--- src/rtl/byte_stream_packer.sv ---
// Packs an 8-bit AXI-Stream byte stream into DATA_BYTES-wide words with a valid-byte count.
// Optional macro STREAM_PACK_TRUNC_EN: one word per packet; over-long packets are truncated and flagged.
module byte_stream_packer #(
  parameter int DATA_BYTES = 16
) (
  input  logic                    clk,
  input  logic                    rst_n,
  input  logic [7:0]              s_tdata,
  input  logic                    s_tvalid,
  output logic                    s_tready,
  input  logic                    s_tlast,
  output logic [DATA_BYTES*8-1:0] o_data,
  output logic                    o_tvalid,
  input  logic                    o_tready,
  output logic [7:0]              o_len,
  output logic                    o_last,
  output logic                    o_overflow
);
  localparam int CNT_W = $clog2(DATA_BYTES + 1);
  localparam int W     = DATA_BYTES * 8;

`ifdef STREAM_PACK_TRUNC_EN
  typedef enum logic [1:0] {FILL, EMIT, DROP} state_t;
`else
  typedef enum logic {FILL, EMIT} state_t;
`endif

  state_t           r_state;
  logic [CNT_W-1:0] r_cnt;
  logic [W-1:0]     r_acc;
  logic [W-1:0]     r_data;
  logic [7:0]       r_len;
  logic             r_s_tready;
  logic             r_tvalid;
  logic             r_last;
`ifdef STREAM_PACK_TRUNC_EN
  logic             r_overflow;
`endif

  logic [W-1:0]     w_word;
  logic [8:0]       w_cnt_p1;
  logic             w_full;
  logic             w_byte_xfer;
  logic             w_word_xfer;

  assign w_cnt_p1    = 9'(r_cnt) + 9'd1;
  assign w_full      = (w_cnt_p1 == 9'(DATA_BYTES));
  assign w_byte_xfer = s_tvalid && r_s_tready;
  assign w_word_xfer = r_tvalid && o_tready;

  // Incoming byte overlays lane r_cnt; lanes above it are still zero in the accumulator.
  generate
    for (genvar gi = 0; gi < DATA_BYTES; gi++) begin : g_lane
      assign w_word[gi*8 +: 8] = (r_cnt == CNT_W'(gi)) ? s_tdata : r_acc[gi*8 +: 8];
    end
  endgenerate

  always_ff @(posedge clk or negedge rst_n) begin
    if (!rst_n) begin
      r_state    <= FILL;
      r_cnt      <= '0;
      r_acc      <= '0;
      r_data     <= '0;
      r_len      <= '0;
      r_s_tready <= 1'b0;
      r_tvalid   <= 1'b0;
      r_last     <= 1'b0;
`ifdef STREAM_PACK_TRUNC_EN
      r_overflow <= 1'b0;
`endif
    end else begin
      case (r_state)
        FILL: begin
          r_s_tready <= 1'b1;
          if (w_byte_xfer) begin
            if (w_full || s_tlast) begin
              r_data     <= w_word;
              r_len      <= w_cnt_p1[7:0];
              r_acc      <= '0;
              r_cnt      <= '0;
              r_tvalid   <= 1'b1;
              r_s_tready <= 1'b0;
              r_state    <= EMIT;
`ifdef STREAM_PACK_TRUNC_EN
              // Every word closes its packet; a full word without tlast means the rest is dropped.
              r_last     <= 1'b1;
              r_overflow <= !s_tlast;
`else
              r_last     <= s_tlast;
`endif
            end else begin
              r_acc <= w_word;
              r_cnt <= r_cnt + CNT_W'(1);
            end
          end
        end
        EMIT: begin
          if (w_word_xfer) begin
            r_tvalid   <= 1'b0;
            r_s_tready <= 1'b1;
`ifdef STREAM_PACK_TRUNC_EN
            r_state    <= r_overflow ? DROP : FILL;
`else
            r_state    <= FILL;
`endif
          end
        end
`ifdef STREAM_PACK_TRUNC_EN
        DROP: begin
          r_s_tready <= 1'b1;
          if (w_byte_xfer && s_tlast) begin
            r_state <= FILL;
          end
        end
`endif
        default: r_state <= FILL;
      endcase
    end
  end

  assign s_tready = r_s_tready;
  assign o_data   = r_data;
  assign o_tvalid = r_tvalid;
  assign o_len    = r_len;
  assign o_last   = r_last;
`ifdef STREAM_PACK_TRUNC_EN
  assign o_overflow = r_overflow;
`else
  assign o_overflow = 1'b0;
`endif

endmodule

--- config.mk ---
export PLATFORM = ihp-sg13g2
export DESIGN_NAME = byte_stream_packer
export DESIGN_NICKNAME = d
export VERILOG_FILES = /design/src/rtl/byte_stream_packer.sv
export SDC_FILE = /design/constraint.sdc
export NUM_CORES = 1
export LEC_CHECK = 0
export ABC_AREA = 1
export BUFFER_PORTS_ARGS = -buffer_cell sg13g2_buf_4
export CORE_UTILIZATION = 53
export DETAILED_ROUTE_END_ITERATION = 7
export MAX_ROUTING_LAYER = Metal4
export PLACE_DENSITY = 0.8
export SLEW_MARGIN = 40
export SYNTH_ARGS = -nofsm -noshare
export SYNTH_HDL_FRONTEND = slang
export SYNTH_SLANG_ARGS = --single-unit
--- constraint.sdc ---
create_clock -name clk -period 1.1 [get_ports clk]
set_input_delay 0 -clock clk [delete_from_list [all_inputs] [get_ports clk]]
set_output_delay 0 -clock clk [all_outputs]
set_load 0.02 [all_outputs]
==> results of run 1 <==
stage by stage:
stage                     total power [mW]  instances  worst slack, ns
final                                 34.4       2015          -0.0983
after global routing                  35.5       2015           -0.192
after CTS                             33.3       1987          -0.0293
after detailed placement              23.8       1917           -0.249
after global placement                23.6       1917           -0.192
after floorplan                       20.2       1610          0.00565
power groups by stage:
stage	combinational, mW	sequential (mW)	clock, mW
CTS	8.15	16.3	8.83
detailed placement	7.41	16.4	0
global placement	7.22	16.3	0
floorplan	3.46	16.7	0
finish	9.25	16.4	8.80
global route	9.89	16.5	9.19
timing repair:
| item | 4_1_cts | 5_1_grt |
|---|---|---|
| setup buffers | 17 | 33 |
| endpoints found under the setup margin | 260 | 267 |
| endpoints found under the hold margin | 9 | 0 |
| resized for setup | 120 | 228 |
| pin swaps | 35 | 53 |
| hold buffers | 4 | 0 |
| cloned | 0 | 0 |
cell families after synthesis:
family          after synthesis
buf+inv                     124
compound gates                7
xor+xnor                      3
other cells                   1
simple gates               1202
flops                       271
sequential cells by signal (all words and copies together) (netlist names):
| signal | count |
|---|---|
| o_data | 128 |
| s_tready | 1 |
| o_tvalid | 1 |
| o_last | 1 |
| o_len | 6 |
| r_acc | 128 |
| r_cnt | 5 |
| r_state | 1 |
final timing paths:
path | start | endpoint | slack (ns) | cells after the start
setup / recovery | s_tready | o_data[112] | -0.1 | 12
hold / removal | s_tdata[5] | r_acc[53] | 0.02 | 5
setup reg to reg | s_tready | o_data[112] | -0.1 | 12
hold reg to reg | r_acc[120] | r_acc[120] | 0.28 | 1
max in group asynchronous | rst_n | o_data[90] | 0.32 | 5
min in group asynchronous | rst_n | r_acc[52] | 0.27 | 2
synth_stat cells:
library cell  count
tielo             1
a21o_1            1
a21oi_1           2
buf_16            7
nor3_1            4
xor2_1            1
inv_4             1
nor2b_1           9
buf_4            20
nand2_2          56
xnor2_1           2
nand2b_1          1
o21ai_1           4
inv_1            10
nand2_1         991
nor2_2            3
dfrbpq_1        271
nor2_1            7
inv_2             2
buf_1            45
nand3_1         131
buf_2            19
buf_8            20
cell type report:
| type | instances | area [um^2] |
|---|---|---|
| Clock buffer | 49 | 2030 |
| Clock inverter | 1 | 5.44 |
| Fill cell | 1887 | 12700 |
| Inverter | 13 | 83.5 |
| Multi-Input combinational cell | 1212 | 10100 |
| Sequential cell | 271 | 13300 |
| Tie cell | 3 | 21.8 |
| Timing Repair Buffer | 466 | 7070 |
worst max-delay path, delay by kind of cell, from the launching register on:
family,cells,cell delay [ns]
flip-flops,1,0.19
AND/OR/NAND/NOR,6,0.40
buffers and inverters,6,0.48
layer usage:
metal	vias up	track usage [%]	routed length [um]	part of all wire (%)
Metal5	-	-	0	0
Metal4	0	0.414	3270	6.1
Metal3	485	16.5	22000	41
Metal2	5419	27.5	28600	53
Metal1	5977	-	-	-
==> summary.txt, run 1 <==
Clock network
  • CTS Root Cell: buf_8
  • Clock Sinks: 271
  • Skew-Pair Late Insertion Delay: 0.31 ns
  • Maximum buffer depth of the clock tree: 3
  • H-tree level count: 3
  • CTS tree: done
  • Num CTS Buffers: 43
  • CTS clk-pin slew, worst paths: 0.03 ns

Placement
  • Gpl congestion: 0.645
  • Post-DP HPWL: 38000 um
  • PortBufs: 149
  • Placed instance area: 28100 um^2

Drt
  • Routed wire per std cell: 26.8 um
  • Via-to-Cell Ratio: 5.90
  • Pre-antenna DRT Iters: 5
  • Routed Antenna Nets: 0
  • Initial drt markers: 746
  • Final wirelength: 53900 um
  • DR DRC count: 0
  • Via count: 11900

Pwr
  • Sequential share of power: 47.5%
  • Clock network power share: 25.6%
  • VDD IR max: 40.6 mV
  • Net Sw Frac: 24.4%
  • Part of the power in combinational logic: 26.9%
  • Static leakage: 1120 nW
  • Sw Pwr: 8.38 mW
  • Int Power: 26.0 mW
  • Power density over the cells: 1060 nW/um^2

Synthesis
  • Register bit count reported by yosys: 271
  • Multiplexer share of the synthesized area: 0%
  • XOR/XNOR Fraction of Synth Area: 0.180%
  • Seq/Total Area, Yosys: 54.7%
  • Synth top area share: 54.7%
  • Synth unique cells: 23
  • Synth area leaders: dfrbpq_1 55%, nand2_1 30%, nand3_1 4.9%
  • Cell accounting for the most synthesized area: dfrbpq_1
  • Synthesized area: 24300 um^2
  • Synthesis Warnings: 1
  • Main combinational cell family by area after synthesis: simple AND/OR/NAND/NOR gates
  • Mapped Avg Cell Area: 15.1 um^2
  • Compound-gate portion of the synthesized area: 0.277%
  • Simple-gate share of the synthesized area: 37.9%
  • Post-Synthesis Cells: 1608

Timing
  • FMAX: 835 MHz
  • Fin. max-slew vios: 0
  • Final Hold Fails: 0
  • Unrepaired setup endpoints after global routing: true
  • Hold WS: 0.0203 ns
  • Slew @ Worst Pin: 0.287 ns
  • Final setup viols: 226
  • Max-fanout violation count: 0
  • Setup TNS: -10.19 ns
  • Setup Skew: 0.00657 ns
  • Crit share post-route: 109%
  • Slew margin rel.: 88.5%
  • Final setup margin: -0.0983 ns
  • Minimum clock period: 1.20 ns

Outcome
  • Status: finished with violations
  • Failing checks: setup timing

Finish
  • Share of layout cells above drive strength 1: 33.1%
  • Area Overhead vs Synth: 34.3%
  • Utilization after layout: 72.0%
  • Commonest non-fill, non-tap cell in the layout: nand2_1
  • Diode count: 0
  • Fin area: 32600 um^2
  • Final net count: 2023
  • Commonest non-fill, non-tap cells in the layout: 798 x nand2_1, 266 x dfrbpq_1, 249 x nand2_2, 164 x buf_4, 131 x nand3_1

Critical path
  • Req. time, crit path: 1.29 ns
  • Crit end category: flip-flop
  • CP max FO: 7
  • Startpoint type of the worst setup path: flip-flop
  • Critical path arrival: 1.39 ns
  • WS Path Type: reg2reg
  • Worst path slowest cell: dfrbpq_1
  • CP cell instances: nand2_1 -> nor2b_2 -> buf_2 -> inv_4 -> nor2_2 -> inv_2 -> nand2_2 -> buf_8 -> buf_16 -> buf_2 -> nand2_1 -> nand2_2
  • Crit path largest cell delay: 0.19 ns

Floorplanning
  • Starting Density: 53.6%
  • Number of I/O pins: 153
  • Core Area: 45200 um^2
  • Tap Cells: 0
  • Die X-Extent: 249 um
  • Die area: 62000 um^2
  • Num rows: 56
  • Die H: 249 um

Global routing
  • Largest net degree at the start of global routing: 9
  • Gr usage total: 14.9%
  • Remaining Overflow, GRT: 0
  • Initial antenna violation count: 0
  • Vias in the first global route: 11900
  • First-pass GRT wire length: 80400 um

Run
  • Max cap viols: 0

Hold path
  • Hold WC Path Type: in2reg
Power figures use the tool's default switching activity.
==> run 2, diff against run 1 <==
--- a/config.mk
+++ b/config.mk
@@ -11,6 +11,7 @@
 export DETAILED_ROUTE_END_ITERATION = 7
 export MAX_ROUTING_LAYER = Metal4
 export PLACE_DENSITY = 0.8
+export SKIP_LAST_GASP = 1
 export SLEW_MARGIN = 40
 export SYNTH_ARGS = -nofsm -noshare
 export SYNTH_HDL_FRONTEND = slang
==> summary.txt, run 2 (synthesis results as in run 1) <==
Drt
  • Routed wire per std cell: 26.4 um
  • Metal2 Wirelength: 28200 um
  • DR DRC count: 0
  • Routed Antenna Nets: 0
  • Final wirelength: 53100 um
  • Via-to-Cell Ratio: 5.84
  • Initial drt markers: 775
  • WL Metal4: 3120 um
  • Pre-antenna DRT Iters: 5
  • Via count: 11800
  • Metal3 Wirelength: 21800 um

Floorplanning
  • Starting Density: 53.6%
  • Number of I/O pins: 153
  • Die area: 62000 um^2
  • Die H: 249 um
  • Core Area: 45200 um^2
  • Num rows: 56
  • Die X-Extent: 249 um
  • Tap Cells: 0

Clock network
  • CTS Root Cell: buf_8
  • Maximum buffer depth of the clock tree: 3
  • CTS clk-pin slew, worst paths: 0.03 ns
  • Num CTS Buffers: 43
  • H-tree level count: 3
  • CTS tree: done
  • Clock Sinks: 271
  • Skew-Pair Late Insertion Delay: 0.31 ns

Timing
  • Crit share post-route: 110%
  • Final setup viols: 238
  • Slew @ Worst Pin: 0.278 ns
  • Final setup margin: -0.111 ns
  • Fin. max-slew vios: 0
  • Minimum clock period: 1.21 ns
  • Setup TNS: -12.11 ns
  • Unrepaired setup endpoints after global routing: true
  • Max-fanout violation count: 0
  • FMAX: 826 MHz
  • Slew margin rel.: 88.9%
  • Setup Skew: 0.00580 ns
  • Final Hold Fails: 0

Finish
  • Area taken by multi-input logic gates: 10000 um^2
  • Fillers: 1891
  • Area occupied by registers: 13300 um^2
  • Final net count: 2021
  • Area Overhead vs Synth: 33.6%
  • Commonest non-fill, non-tap cell in the layout: nand2_1
  • Commonest non-fill, non-tap cells in the layout: 817 x nand2_1, 266 x dfrbpq_1, 230 x nand2_2, 161 x buf_4, 131 x nand3_1
  • Fin area: 32400 um^2
  • Share of layout cells above drive strength 1: 31.4%
  • Diode count: 0

Critical path
  • RR Startpoint: s_tready
  • Crit end category: flip-flop
  • CP max FO: 8
  • Critical path arrival: 1.39 ns
  • Startpoint type of the worst setup path: flip-flop
  • Req. time, crit path: 1.28 ns
  • Setup crit start: s_tready
  • WS Path Type: reg2reg

Hold path
  • Worst hold start: s_tdata[1]
  • Hold WC Path Type: in2reg

Outcome
  • Failing checks: setup timing
  • Status: finished with violations

Global routing
  • Gr usage total: 15.0%
  • Vias in the first global route: 11900
  • Largest net degree at the start of global routing: 9
  • Initial antenna violation count: 0
  • Remaining Overflow, GRT: 0
  • First-pass GRT wire length: 80600 um

Placement
  • PortBufs: 149
  • Gpl congestion: 0.645
  • Post-DP HPWL: 38000 um
  • Placed instance area: 28100 um^2

Pwr
  • Static leakage: 1120 nW
  • VDD IR max: 20.0 mV
  • Power density over the cells: 1060 nW/um^2

Run
  • Max cap viols: 0
run 2: cell count changes in the layout (fill, tap and decap cells not counted):
| cell | change |
|---|---|
| nand2_1 | +19 |
| nand2_2 | -19 |
| buf_1 | +10 |
| buf_8 | -7 |
| buf_2 | -4 |
| buf_4 | -3 |
| buf_16 | +2 |
| inv_1 | +2 |
| inv_2 | -2 |
| nor2b_1 | +1 |
| nor2b_2 | -1 |
run 2: what timing repair did:
action,CTS,global route
resized for setup,111,196
setup buffers,17,32
setup endpoints to repair,260,267
pin swaps,35,59
hold buffers,4,0
hold endpoints to repair,9,0
run 2: critical path, cell delays in order (launching register included):
cell	delay [ns]
dfrbpq_1	0.18
nand2_1	0.08
nor2b_2	0.14
nand3_1	0.10
buf_2	0.11
nand2_2	0.06
buf_8	0.10
buf_16	0.08
buf_8	0.07
nand2_1	0.09
nand2_1	0.07
run 2: metrics by stage:
stage | hold slack, ns | instances | utilization [%] | total power [mW] | worst slack (ns)
floorplan | 0.0970 | 1610 | - | 20.2 | 0.00565
global placement | 0.208 | 1917 | 62.3 | 23.6 | -0.192
detailed placement | 0.211 | 1917 | 62.3 | 23.8 | -0.249
CTS | 0.000598 | 1987 | 68.7 | 33.3 | -0.0293
global route | 0.00368 | 2013 | 71.7 | 35.4 | -0.172
finish | 0.0230 | 2013 | 71.7 | 34.3 | -0.111
run 2: path summary, 6_finish.rpt:
| check | endpoint | slack (ns) | cells after the start |
|---|---|---|---|
| min | o_data[73] | 0.02 | 5 |
| max reg2reg | o_data[24] | -0.11 | 10 |
| max | o_data[24] | -0.11 | 10 |
| min in group asynchronous | r_acc[52] | 0.28 | 2 |
| max in group asynchronous | o_data[90] | 0.32 | 5 |
| min reg2reg | r_acc[124] | 0.27 | 1 |
run 2: final cells by class:
class | count | area share, %
Multi-Input combinational cell | 1212 | 30.8
Timing Repair Buffer | 464 | 21.6
Tie cell | 3 | 0.0672
Sequential cell | 271 | 41.0
Clock buffer | 49 | 6.25
Clock inverter | 1 | 0.0168
Inverter | 13 | 0.246
run 2: per-layer routing:
metal | global-route usage (%) | up-vias | part of all wire [%]
Metal4 | 0.442 | 0 | 5.9
Metal2 | 27.7 | 5318 | 53
Metal5 | - | - | 0
Metal3 | 16.4 | 464 | 41
Metal1 | - | 5976 | -
run 2: power breakdown:
part           internal [mW]  total [mW]  switching (mW)
Combinational           4.42        9.12            4.69
Clock                   5.86        8.78            2.92
Sequential              15.6        16.4           0.719
Total                   25.9        34.3            8.33
